===== config.mk =====
export PLATFORM = asap7
export DESIGN_NAME = coin_acceptor
export DESIGN_NICKNAME = d
export VERILOG_FILES = /design/src/rtl/coin_acceptor.sv
export SDC_FILE = /design/constraint.sdc
export NUM_CORES = 1
export LEC_CHECK = 0
export BUFFER_PORTS_ARGS = -buffer_cell BUFx2_ASAP7_75t_R
export CORE_UTILIZATION = 45
export CORNER = TC
export DETAILED_ROUTE_END_ITERATION = 8
export GPL_ROUTABILITY_DRIVEN = 0
export SLEW_MARGIN = 0
export SYNTH_ARGS = -nofsm -noshare
export SYNTH_HDL_FRONTEND = slang
export SYNTH_SLANG_ARGS = --single-unit

===== constraint.sdc =====
# times in ps, capacitances in fF
create_clock -name clk -period 440 [get_ports clk]
set_input_delay 66 -clock clk [delete_from_list [all_inputs] [get_ports clk]]
set_output_delay 66 -clock clk [all_outputs]
set_load 5 [all_outputs]

===== src/rtl/coin_acceptor.sv =====
// -----------------------------------------------------------------------------
// coin_acceptor
//
// Front end of the vending machine controller. Cleans up the two bouncy
// coin-slot sensors and hands the vending FSM fixed-width, registered
// coin1 / coin2 pulses. Coins that cannot be taken are answered with a
// one-cycle reject pulse, which opens the return chute. A coin cannot be taken
// when the downstream FSM is not ready, when both coins land in the same
// cycle, or when an accept cycle is still in progress.
//
// Parameters
//   DEBOUNCE_CYCLES  stable synchronized samples needed to change a level (>=2)
//   PULSE_CYCLES     width of each coin1 / coin2 pulse in cycles (>=1)
//   LOCKOUT_CYCLES   minimum quiet cycles after a pulse before the next accept
//                    (>=1)
//
// Ports
//   clk        clock, rising edge
//   rst        synchronous reset, active low
//   coin1_raw  asynchronous small-coin sensor, 1 = coin present
//   coin2_raw  asynchronous large-coin sensor, 1 = coin present
//   enable     1 = downstream can take a coin
//   coin1      accepted small coin, high for PULSE_CYCLES
//   coin2      accepted large coin, high for PULSE_CYCLES
//   reject     one-cycle pulse, coin not credited
//   busy       1 while an accept cycle (pulse + lockout) is in progress
// -----------------------------------------------------------------------------
module coin_acceptor #(
   parameter int DEBOUNCE_CYCLES = 4,
   parameter int PULSE_CYCLES    = 2,
   parameter int LOCKOUT_CYCLES  = 8
) (
   input  logic clk,
   input  logic rst,
   input  logic coin1_raw,
   input  logic coin2_raw,
   input  logic enable,
   output logic coin1,
   output logic coin2,
   output logic reject,
   output logic busy
);

   localparam int DW = $clog2(DEBOUNCE_CYCLES);
   localparam int PW = (PULSE_CYCLES   > 1) ? $clog2(PULSE_CYCLES)   : 1;
   localparam int LW = (LOCKOUT_CYCLES > 1) ? $clog2(LOCKOUT_CYCLES) : 1;

   localparam logic [DW-1:0] DEB_LAST   = DW'(DEBOUNCE_CYCLES - 1);
   localparam logic [PW-1:0] PULSE_LAST = PW'(PULSE_CYCLES - 1);
   localparam logic [LW-1:0] LOCK_LAST  = LW'(LOCKOUT_CYCLES - 1);

   typedef enum logic [1:0] {
      ST_IDLE    = 2'd0,
      ST_PULSE   = 2'd1,
      ST_LOCKOUT = 2'd2
   } state_t;

   typedef enum logic {
      COIN_SMALL = 1'b0,
      COIN_LARGE = 1'b1
   } coin_t;

   // Index 0 is the small-coin line, index 1 the large-coin line.
   logic [1:0]    raw;
   logic [1:0]    sync_meta;
   logic [1:0]    sync;
   logic [1:0]    deb;
   logic [1:0]    deb_prev;
   logic [DW-1:0] deb_cnt [2];
   logic [1:0]    rise;

   state_t        state_q,  state_next;
   coin_t         type_q,   type_next;
   logic [PW-1:0] pcnt_q,   pcnt_next;
   logic [LW-1:0] lcnt_q,   lcnt_next;
   logic          reject_next;

   assign raw = {coin2_raw, coin1_raw};

   // ---------------------------------------------------------------------------
   // Synchronizers, debouncers and rise detection
   // ---------------------------------------------------------------------------
   // NOTE: rst is sampled on the clock edge (synchronous reset), so it is only
   // tested inside the clocked block and never appears in the sensitivity list.
   // NOTE: state registers use non-blocking assignments so every flop samples
   // the pre-edge values of its neighbours, which the two-flop synchronizer
   // chain depends on.
   always_ff @(posedge clk) begin
      if (!rst) begin
         sync_meta <= '0;
         sync      <= '0;
         deb       <= '0;
         deb_prev  <= '0;
         for (int i = 0; i < 2; i++) begin
            deb_cnt[i] <= '0;
         end
      end else begin
         sync_meta <= raw;
         sync      <= sync_meta;
         deb_prev  <= deb;
         for (int i = 0; i < 2; i++) begin
            if (sync[i] != deb[i]) begin
               // Level differs: count agreement, commit on the last sample.
               if (deb_cnt[i] == DEB_LAST) begin
                  deb[i]     <= sync[i];
                  deb_cnt[i] <= '0;
               end else begin
                  deb_cnt[i] <= deb_cnt[i] + 1'b1;
               end
            end else begin
               // Any sample matching the current level restarts the count,
               // so short glitches never reach the debounced level.
               deb_cnt[i] <= '0;
            end
         end
      end
   end

   // Only rising edges are events; removing a coin is silent.
   assign rise = deb & ~deb_prev;

   // ---------------------------------------------------------------------------
   // Accept / reject FSM, next-state logic
   // ---------------------------------------------------------------------------
   // NOTE: every variable gets a default at the top of the block so no path
   // leaves one unassigned, which would otherwise infer a latch.
   always_comb begin
      state_next  = state_q;
      type_next   = type_q;
      pcnt_next   = pcnt_q;
      lcnt_next   = lcnt_q;
      reject_next = 1'b0;

      case (state_q)
         ST_IDLE: begin
            if (|rise) begin
               if ((&rise) || !enable) begin
                  reject_next = 1'b1;
               end else begin
                  state_next = ST_PULSE;
                  type_next  = rise[1] ? COIN_LARGE : COIN_SMALL;
                  pcnt_next  = '0;
               end
            end
         end

         ST_PULSE: begin
            // A coin arriving mid-pulse is returned; the pulse runs on.
            reject_next = |rise;
            if (pcnt_q == PULSE_LAST) begin
               state_next = ST_LOCKOUT;
               lcnt_next  = '0;
            end else begin
               pcnt_next = pcnt_q + 1'b1;
            end
         end

         ST_LOCKOUT: begin
            reject_next = |rise;
            // Both sensors must be clear to leave, so a stuck sensor parks the
            // block here instead of producing a second credit.
            if ((lcnt_q >= LOCK_LAST) && (deb == 2'b00)) begin
               state_next = ST_IDLE;
            end else if (lcnt_q < LOCK_LAST) begin
               lcnt_next = lcnt_q + 1'b1;
            end
         end

         default: begin
            state_next = ST_IDLE;
         end
      endcase
   end

   // ---------------------------------------------------------------------------
   // State and registered outputs
   // ---------------------------------------------------------------------------
   // Outputs are decoded from the next state so they line up with the state
   // register: coin1 / coin2 / busy rise on the same edge the FSM enters PULSE.
   always_ff @(posedge clk) begin
      if (!rst) begin
         state_q <= ST_IDLE;
         type_q  <= COIN_SMALL;
         pcnt_q  <= '0;
         lcnt_q  <= '0;
         coin1   <= 1'b0;
         coin2   <= 1'b0;
         reject  <= 1'b0;
         busy    <= 1'b0;
      end else begin
         state_q <= state_next;
         type_q  <= type_next;
         pcnt_q  <= pcnt_next;
         lcnt_q  <= lcnt_next;
         coin1   <= (state_next == ST_PULSE) && (type_next == COIN_SMALL);
         coin2   <= (state_next == ST_PULSE) && (type_next == COIN_LARGE);
         reject  <= reject_next;
         busy    <= (state_next != ST_IDLE);
      end
   end

endmodule


==> metrics.csv, run 1 <==
metric,value,unit
CTS tree,built,
fillers,151,
DRC Markers,0,
Slew @ Worst Pin,107,ps
die height,7.54,microns
YS warnings,1,
Worst-Skew Late Latency,48,ps
vias per inst,5.52,
DRT iter0 DRCs,36,
post_cts resized,0,
syn_area_per_cell,0.147,sq um
RSZ-0062 raised after global routing,false,
Critical Path AT,266,ps
WHS,29.3,ps
Tcrit/Tclk final,48.8,%
Core Region,29.7,sq um
CTS Buffer Depth,2,
die width,7.54,microns
first-pass GRT wire length,330,microns
Max VDD drop,2.54,mV
most frequent cell after synthesis,DFFHQNx1,
status,"complete, no violations",
I/O pins,9,
final max-slew violation count,0,
hold_buf cts,0,
Setup crit end kind,register,
leakage power,0.0138,uW
row cnt,20,
Mapped Nets,99,
total CTS buffers,3,
HP Class,input pin to register,
Syn Inst Count,94,
mapped cell area,13.8,sq um
setup TNS,0,ps
ranking of synthesized cells by area,"DFFHQNx1, XOR2x2, AND3x1, INVx1, OR3x1",
Port Buffers,8,
vias in the first global route,795,
grt ovf,0,
ANT nets after route,0,
Post-synth top cells,"DFFHQNx1, INVx1, AND3x1, OR3x1, AND2x2",
Final Core Density,53.1,%
PD cells,5900,nW/um^2
vias,800,
drt total wl,180,microns
ys flop type,DFFHQNx1,
root buffer cell,BUFx2,
CP max FO,7,
share of cells above drive strength 1,36.2,%
sequential area share after synthesis,48.5,%
P&R area growth vs syn,14.2,%
Post-synth ARST share,0,%
startpoint types,register,
Nets,111,
TritonRoute pass-1 iters,2,
"Setup Fix Bufs, Post-CTS",0,
Total GRT Usage,4.48,%
"FF+latch count, synth",23,
clk_skew,4.08,ps
ANT cells,0,
Yosys cell types,24,
"CTS clk-pin slew, worst paths",37,ps
pin count of the biggest net entering global routing,16,
Max Freq,4.66,GHz
endpoints failing setup,0,
Yosys top cell area share,48.5,%
crit path kind,register to register,
Worst EP required,491,ps
detailed placement HPWL,134,microns
DR WL/cell,1.24,microns
Setup WS post-layout,225,ps
Slew HR,66.6,%
Initial Util,46.5,%
post-route total power,93.2,uW
total clock sinks,23,
H-tree levels,1,
Die ar.,56.9,sq um
most area-hungry cell type in the Yosys netlist,DFFHQNx1,
Tmin final,215,ps
Max Cap Violations,0,
Final Hold Viols,0,
worst slack at placement,227,ps
==> kinds of logic (layout without fill, tap and decap cells) <==
logic type,count (synthesis),count (layout),share of synthesized area [%]
and+or+nand+nor,29,29,20.4
DFF,23,23,48.5
AOI/OAI and AO/OA,21,21,20.1
buffers and inverters,16,27,5.38
xor gates and xnor gates,4,4,4.64
adders and majority gates,1,1,0.949
==> per-stage QoR <==
step	cells	instance area, sq um
5_1_grt	145	15.8
4_1_cts	145	15.8
3_3_place_gp	141	15.5
2_1_floorplan	94	13.8
3_5_place_dp	141	15.5
6_report	145	15.8
==> flip-flops by register name, indices dropped and copies added, names as in the netlist, 2 cells and up <==
| register | cells |
|---|---|
| deb | 2 |
| deb_cnt | 4 |
| deb_prev | 2 |
| lcnt_q | 3 |
| state_q | 2 |
| sync | 2 |
| sync_meta | 2 |
==> cell type report <==
cell class                 instances  area (sq um)  share of cell area [%]
inverter                          15         0.671                    4.25
clock buffer                       4         0.292                    1.85
multi-input combinational         55          6.37                    40.4
tap                               40          1.17                    7.39
sequential                        23          6.71                    42.5
timing repair buffer               8         0.583                    3.69
==> per-layer routing <==
layer | global-route usage [%] | wire [microns] | vias to the layer above
M1 | - | - | 342
M2 | 9.39 | 78 | 430
M3 | 8.47 | 84 | 20
M4 | 1.87 | 10 | 8
M5 | 2.35 | 7 | 0
M6 | 0 | 0 | 0
M7 | 0 | 0 | -
==> path summary, 6_finish.rpt <==
path,from,to,slack (ps),depth (start not counted)
max,state_q[1],busy,225,4
min,coin2_raw,sync_meta[1],29,2
max reg2reg,state_q[1],busy,225,4
min reg2reg,sync_meta[0],sync[0],49,1
==> worst max-delay path: stages (launching register included) <==
cell and delay (ps):
DFFHQNx1 80, INVx1 31, OA211x2 46, OR3x1 34, OA31x2 26
==> layout by cell type, fill, tap and decap left out, types with 2 or more instances in the layout <==
cell	count
OR3x1	7
OA21x2	3
INVx1	14
XOR2x2	4
AND3x1	7
NAND2x1	2
OA211x2	5
NOR2x1	2
BUFx2	12
OR4x2	2
AOI211x1	2
AOI21x1	4
OAI21x1	3
AND2x2	6
DFFHQNx1	23
==> report_power, final <==
part           switching, uW  internal [uW]  leakage [uW]
registers              0.486           61.8       0.00506
logic                   1.97           1.70       0.00849
clock network           17.9           9.31      0.000273
total                   20.4           72.8        0.0138
Power figures use the tool's default switching activity.
==> inputs of run 2 (changes only) <==
--- a/config.mk
+++ b/config.mk
@@ -5,6 +5,7 @@
 export SDC_FILE = /design/constraint.sdc
 export NUM_CORES = 1
 export LEC_CHECK = 0
+export ABC_AREA = 1
 export BUFFER_PORTS_ARGS = -buffer_cell BUFx2_ASAP7_75t_R
 export CORE_UTILIZATION = 45
 export CORNER = TC
==> constraint.sdc (replaced) <==
# times in ps, capacitances in fF
create_clock -name clk -period 220 [get_ports clk]
set_input_delay 33 -clock clk [delete_from_list [all_inputs] [get_ports clk]]
set_output_delay 33 -clock clk [all_outputs]
set_load 5 [all_outputs]
==> metrics.csv, run 2 <==
metric,value,unit,change
status,"complete, no violations",,unchanged
grt ovf,0,,unchanged
top flop regs,"deb_cnt (4), lcnt_q (3)",,unchanged
Max VDD drop,6.08,mV,was 2.54 mV
Post-synth ARST share,0,%,unchanged
ANT nets after route,0,,unchanged
Post-synth top cells,"DFFHQNx1, INVx1, NOR2x1, AOI21x1",,"was DFFHQNx1, INVx1, AND3x1, OR3x1, AND2x2"
Total GRT Usage,4.31,%,was 4.48%
Final Instance Count excl. Fillers,174,,was 145
Max Freq,4.89,GHz,was 4.66 GHz
CP max FO,5,,was 7
Max Cap Violations,0,,unchanged
Syn Inst Count,117,,was 94
placed inst area,16.8,sq um,was 15.5 sq um
DRT iter0 DRCs,23,,was 36
Final Core Density,53.7,%,was 53.1%
Slew @ Worst Pin,79.8,ps,was 107 ps
Largest register FFs,4,,unchanged
most area-hungry cell type in the Yosys netlist,DFFHQNx1,,unchanged
Yosys top cell area share,44.5,%,was 48.5%
Mapped Nets,122,,was 99
Port Buffers,8,,unchanged
total clock sinks,23,,unchanged
"CTS clk-pin slew, worst paths",40,ps,was 37 ps
Placed Instances,167,,was 141
sequential area share after synthesis,44.5,%,was 48.5%
Worst-Skew Late Latency,49,ps,was 48 ps
final max-slew violation count,0,,unchanged
Final Hold Viols,0,,unchanged
YS warnings,1,,unchanged
Die ar.,60.6,sq um,was 56.9 sq um
die width,7.79,microns,was 7.54 microns
Tmin final,204,ps,was 215 ps
first-pass GRT wire length,325,microns,was 330 microns
Nets,138,,was 111
"Design Area, Final",17.4,sq um,was 15.8 sq um
Adder-Cell Fraction of Synth Area,0,%,was 0.949%
Initial Util,46.4,%,was 46.5%
setup TNS,0,ps,unchanged
ANT cells,0,,unchanged
Yosys cell types,22,,was 24
DR WL/cell,1.07,microns,was 1.24 microns
H-tree levels,1,,unchanged
PD cells,11800,nW/um^2,was 5900 nW/um^2
Slew HR,75.1,%,was 66.6%
P&R area growth vs syn,15.8,%,was 14.2%
I/O pins,9,,unchanged
M3 routed WL,88,microns,was 84 microns
RSZ-0062 raised after global routing,false,,unchanged
total CTS buffers,3,,unchanged
root buffer cell,BUFx2,,unchanged
mapped cell area,15.1,sq um,was 13.8 sq um
WHS,11.6,ps,was 29.3 ps
detailed placement HPWL,145,microns,was 134 microns
R2R cell count,7,,was 4
startpoint types,register,,unchanged
"most common cell after layout, fill and taps aside",DFFHQNx1,,unchanged
M3 GRT Util,8.24,%,was 8.47%
ys flop type,DFFHQNx1,,unchanged
row cnt,21,,was 20
CTS tree,built,,unchanged
leakage power,0.0158,uW,was 0.0138 uW
"commonest non-fill, non-tap cells in the layout","DFFHQNx1, INVx1, NOR2x1, BUFx2, AOI21x1",,"was DFFHQNx1, INVx1, BUFx2"
share of cells above drive strength 1,26.5,%,was 36.2%
Tcrit/Tclk final,92.9,%,was 48.8%
clk_skew,4.44,ps,was 4.08 ps
TritonRoute pass-1 iters,2,,unchanged
M2 Use GR,9.27,%,was 9.39%
simple-gate share of the synthesized area,24.2,%,was 20.4%
CTS Buffer Depth,2,,unchanged
crit path kind,register to register,,unchanged
XOR/XNOR Fraction of Synth Area,2.13,%,was 4.64%
Core Region,32.5,sq um,was 29.7 sq um
Worst EP required,258,ps,was 491 ps
DRC Markers,0,,unchanged
Top Usage Layer GRT,M2,,unchanged
vias,849,,was 800
"FF+latch count, synth",23,,unchanged
vias per inst,4.88,,was 5.52
most frequent cell after synthesis,DFFHQNx1,,unchanged
largest family of logic cells by synthesized area,simple AND/OR/NAND/NOR gates,,unchanged
drt total wl,186,microns,was 180 microns
vias in the first global route,848,,was 795
ranking of synthesized cells by area,"DFFHQNx1, AOI21x1, NOR2x1, INVx1, OAI21x1",,"was DFFHQNx1, XOR2x2, AND3x1, INVx1, OR3x1"
M4 Use GR,1.75,%,was 1.87%
M4 wire len,10,microns,unchanged
"Most flops, register",deb_cnt,,unchanged
HP Class,input pin to register,,unchanged
syn_area_per_cell,0.129,sq um,was 0.147 sq um
die height,7.79,microns,was 7.54 microns
endpoints failing setup,0,,unchanged
Critical Path AT,242,ps,was 266 ps
Compound-Gate Fraction of Synth Area,18.5,%,was 20.1%
Setup crit end kind,register,,unchanged
Hold Path Stages,3,,was 2
M2 wire length,82,microns,was 78 microns
pin count of the biggest net entering global routing,14,,was 16
## run 2: cell types whose count changed in the layout (fill, tap and decap cells not counted), moves of 3 or more
cell / before / now
NOR2x1: 2 / 13
AO21x1: 0 / 8
AOI21x1: 4 / 10
INVx1: 14 / 20
NAND2x1: 2 / 8
OR3x1: 7 / 1
BUFx3: 0 / 5
OA211x2: 5 / 0
OAI21x1: 3 / 7
NOR2x2: 0 / 3
## run 2: cells by family (layout without fill, tap and decap cells)
kind of cell / after synthesis / in the layout
xor+xnor: 2 / 2
flops: 23 / 23
simple gates: 38 / 38
compound gates: 26 / 26
buf+inv: 28 / 43
## run 2: timing repair
item,4_1_cts,5_1_grt
gates resized for setup,0,1
hold buffers,2,0
endpoints found under the setup margin,0,1
endpoints found under the hold margin,2,0
setup buffers,0,1
## run 2: power by group
part           internal (uW)  total [uW]  switching (uW)
combinational           4.90        10.1            5.14
clock                   33.2        70.9            37.7
sequential               124         125           0.883
total                    162         205            43.8
## run 2: stage by stage
stage,setup WS (ps),power [uW]
after global placement,16.0,140
after CTS,7.82,207
final,15.6,205
after global routing,3.07,211
after detailed placement,12.5,140
after floorplan,21.8,137
## run 2: worst max-delay path: stages, from the launching register on
cell and delay [ps]:
DFFHQNx1 75, INVx2 17, NAND2x1 26, INVx1 19
NAND2x1 14, AO21x1 22, NAND2x1 10, NOR2x1 10
## run 2: worst paths after layout
check | endpoint | slack, ps | from
min reg2reg | sync[0] | 48 | sync_meta[0]
max | lcnt_q[1] | 16 | state_q[1]
min | sync_meta[0] | 12 | coin1_raw
max reg2reg | lcnt_q[1] | 16 | state_q[1]
## run 2: layer usage
| layer | vias up | share of wire (%) |
|---|---|---|
| M1 | 388 | - |
| M4 | 7 | 5.4 |
| M2 | 434 | 44 |
| M3 | 20 | 47 |
| M7 | - | 0 |
| M5 | 0 | 3.2 |
| M6 | 0 | 0 |
## run 2: final cells by class
| cell class | instances | area [sq um] |
|---|---|---|
| Tap cell | 42 | 1.22 |
| Fill cell | 181 | 15.0 |
| Multi-Input combinational cell | 66 | 6.75 |
| Timing Repair Buffer | 15 | 1.17 |
| Sequential cell | 23 | 6.71 |
| Clock buffer | 4 | 0.423 |
| Inverter | 24 | 1.17 |
==> inputs of run 3 (changes only) <==
--- a/config.mk
+++ b/config.mk
@@ -5,10 +5,10 @@
 export SDC_FILE = /design/constraint.sdc
 export NUM_CORES = 1
 export LEC_CHECK = 0
-export ABC_AREA = 1
 export BUFFER_PORTS_ARGS = -buffer_cell BUFx2_ASAP7_75t_R
 export CORE_UTILIZATION = 45
 export CORNER = TC
+export CTS_CLUSTER_SIZE = 30
 export DETAILED_ROUTE_END_ITERATION = 8
 export GPL_ROUTABILITY_DRIVEN = 0
 export SLEW_MARGIN = 0
==> metrics.csv, run 3 (synthesis results as in run 1) <==
metric,value,unit,change
total clock sinks,23,,unchanged
vias in the first global route,749,,was 848
top flop regs,"deb_cnt (4), lcnt_q (3)",,unchanged
Total GRT Usage,4.25,%,was 4.31%
pin count of the biggest net entering global routing,15,,was 14
Final Hold Viols,0,,unchanged
crit path kind,register to register,,unchanged
Die ar.,56.9,sq um,was 60.6 sq um
vias,850,,was 849
"Slowest-stage cell, CP",DFFHQNx1,,unchanged
drt total wl,179,microns,was 186 microns
DR WL/cell,1.18,microns,was 1.07 microns
vias per inst,5.59,,was 4.88
Slew @ Worst Pin,109,ps,was 79.8 ps
DRC Markers,0,,unchanged
r2r setup slk,23,ps,was 16 ps
ANT cells,0,,unchanged
Largest register FFs,4,,unchanged
P&R area growth vs syn,18.5,%,was 15.8%
ANT nets after route,0,,unchanged
post_cts resized,0,,unchanged
Worst-Skew Late Latency,48,ps,was 49 ps
Hold Path Stages,3,,unchanged
final max-slew violation count,0,,unchanged
Initial Util,46.5,%,was 46.4%
share of cells above drive strength 1,40.2,%,was 26.5%
endpoints failing setup,0,,unchanged
clk_skew,4.10,ps,was 4.44 ps
worst path bufs/invs,1,,was 2
Critical Path AT,238,ps,was 242 ps
Max VDD drop,6.39,mV,was 6.08 mV
CTS tree,built,,unchanged
RR Endpoint,busy,,was lcnt_q[1]
die width,7.54,microns,was 7.79 microns
Max Freq,5.08,GHz,was 4.89 GHz
R2R cell count,4,,was 7
DRT iter0 DRCs,24,,was 23
startpoint types,register,,unchanged
grt ovf,0,,unchanged
"CTS clk-pin slew, worst paths",39,ps,was 40 ps
PD cells,11500,nW/um^2,"was 11,800 nW/um^2"
Top delay family on crit path,flip-flops,,unchanged
Setup WS post-layout,23.2,ps,was 15.6 ps
worst reg2reg path startpoint,state_q[0],,was state_q[1]
Core Region,29.7,sq um,was 32.5 sq um
root buffer cell,BUFx2,,unchanged
hold path endpoint,sync_meta[1],,was sync_meta[0]
hold path start,coin2_raw,,was coin1_raw
first-pass GRT wire length,315,microns,was 325 microns
RSZ-0062 raised after global routing,false,,unchanged
critical path depth,4,,was 7
Max Cap Violations,0,,unchanged
"Most flops, register",deb_cnt,,unchanged
fillers,160,,was 181
Tcrit/Tclk final,89.5,%,was 92.9%
register area,6.71,sq um,unchanged
Slew HR,65.9,%,was 75.1%
status,"complete, no violations",,unchanged
"Setup Fix Bufs, Post-CTS",0,,unchanged
detailed placement HPWL,135,microns,was 145 microns
die height,7.54,microns,was 7.79 microns
"commonest non-fill, non-tap cells in the layout","DFFHQNx1, INVx1, BUFx2",,"was DFFHQNx1, INVx1, NOR2x1, BUFx2, AOI21x1"
Worst EP required,261,ps,was 258 ps
Setup crit end kind,register,,unchanged
worst slack at placement,22.6,ps,was 12.5 ps
CTS Buffer Depth,2,,unchanged
setup TNS,0,ps,unchanged
Nets,118,,was 138
area occupied by multi-input gates,6.37,sq um,was 6.75 sq um
Tmin final,197,ps,was 204 ps
HP Class,input pin to register,,unchanged
Final Core Density,55.0,%,was 53.7%
crit path cell chain,INVx1 -> AND3x1 -> OR3x1 -> OA31x2,,was INVx2 -> NAND2x1 -> INVx1 -> NAND2x1 -> AO21x1 -> NAND2x1 -> NOR2x1
"most common cell after layout, fill and taps aside",DFFHQNx1,,unchanged
Port Buffers,8,,unchanged
I/O pins,9,,unchanged
total CTS buffers,3,,unchanged
row cnt,20,,was 21
CP max FO,4,,was 5
H-tree levels,1,,unchanged
leakage power,0.0149,uW,was 0.0158 uW
CP max stage delay,68,ps,was 75 ps
TritonRoute pass-1 iters,2,,unchanged
hold_buf cts,2,,unchanged
[run 3: cell types whose count changed in the layout (fill, tap and decap cells not counted), sizes merged, moves of 3 or more]
cell	change
NAND2	-8
NOR2	-14
OA211	+5
AO21	-8
AOI21	-6
OR3	+6
INV	-9
OAI21	-4
AND3	+3
[run 3: power breakdown]
group	internal, uW	switching, uW
logic	4.19	4.08
clock network	18.6	37.0
registers	124	0.963
total	146	42.0
[run 3: worst max path at each step]
stage                           from  endpoint  slack (ps)
after floorplan           state_q[0]      busy          18
after global placement    state_q[0]      busy          22
after detailed placement      deb[0]      busy          23
after CTS                 state_q[0]      busy          23
after global routing      state_q[0]      busy          18
final                     state_q[0]      busy          23
[run 3: metal layers]
layer,up-vias,GRT usage (%),wire [microns]
M6,0,0,0
M2,462,10.4,81
M5,0,1.47,4
M7,-,0,0
M1,356,-,-
M4,7,1.87,10
M3,25,7.27,83
[run 3: through the flow]
stage / instance area, sq um / std cells / hold slack (ps) / total power (uW)
4_1_cts: 16.4 / 152 / 11.9 / 189
5_1_grt: 16.4 / 152 / 11.3 / 192
6_report: 16.4 / 152 / 12.1 / 188
3_3_place_gp: 15.9 / 146 / 49.1 / 138
3_5_place_dp: 15.9 / 146 / 49.6 / 138
2_1_floorplan: 13.8 / 94 / 35.6 / 136
[run 3: cell type report]
type | count | share of cell area, %
flip-flops and latches | 23 | 41.0
clock buffers | 4 | 1.78
inverters | 15 | 4.10
repair buffers | 15 | 7.12
well taps | 40 | 7.12
multi-input cells | 55 | 38.9
[run 3: worst reg2reg max path, delay by kind of cell (launching register included)]
family,cells,stage delay (ps)
AO/OA/AOI/OAI,1,28
buffers and inverters,1,27
flip-flops,1,68
AND/OR/NAND/NOR,2,68
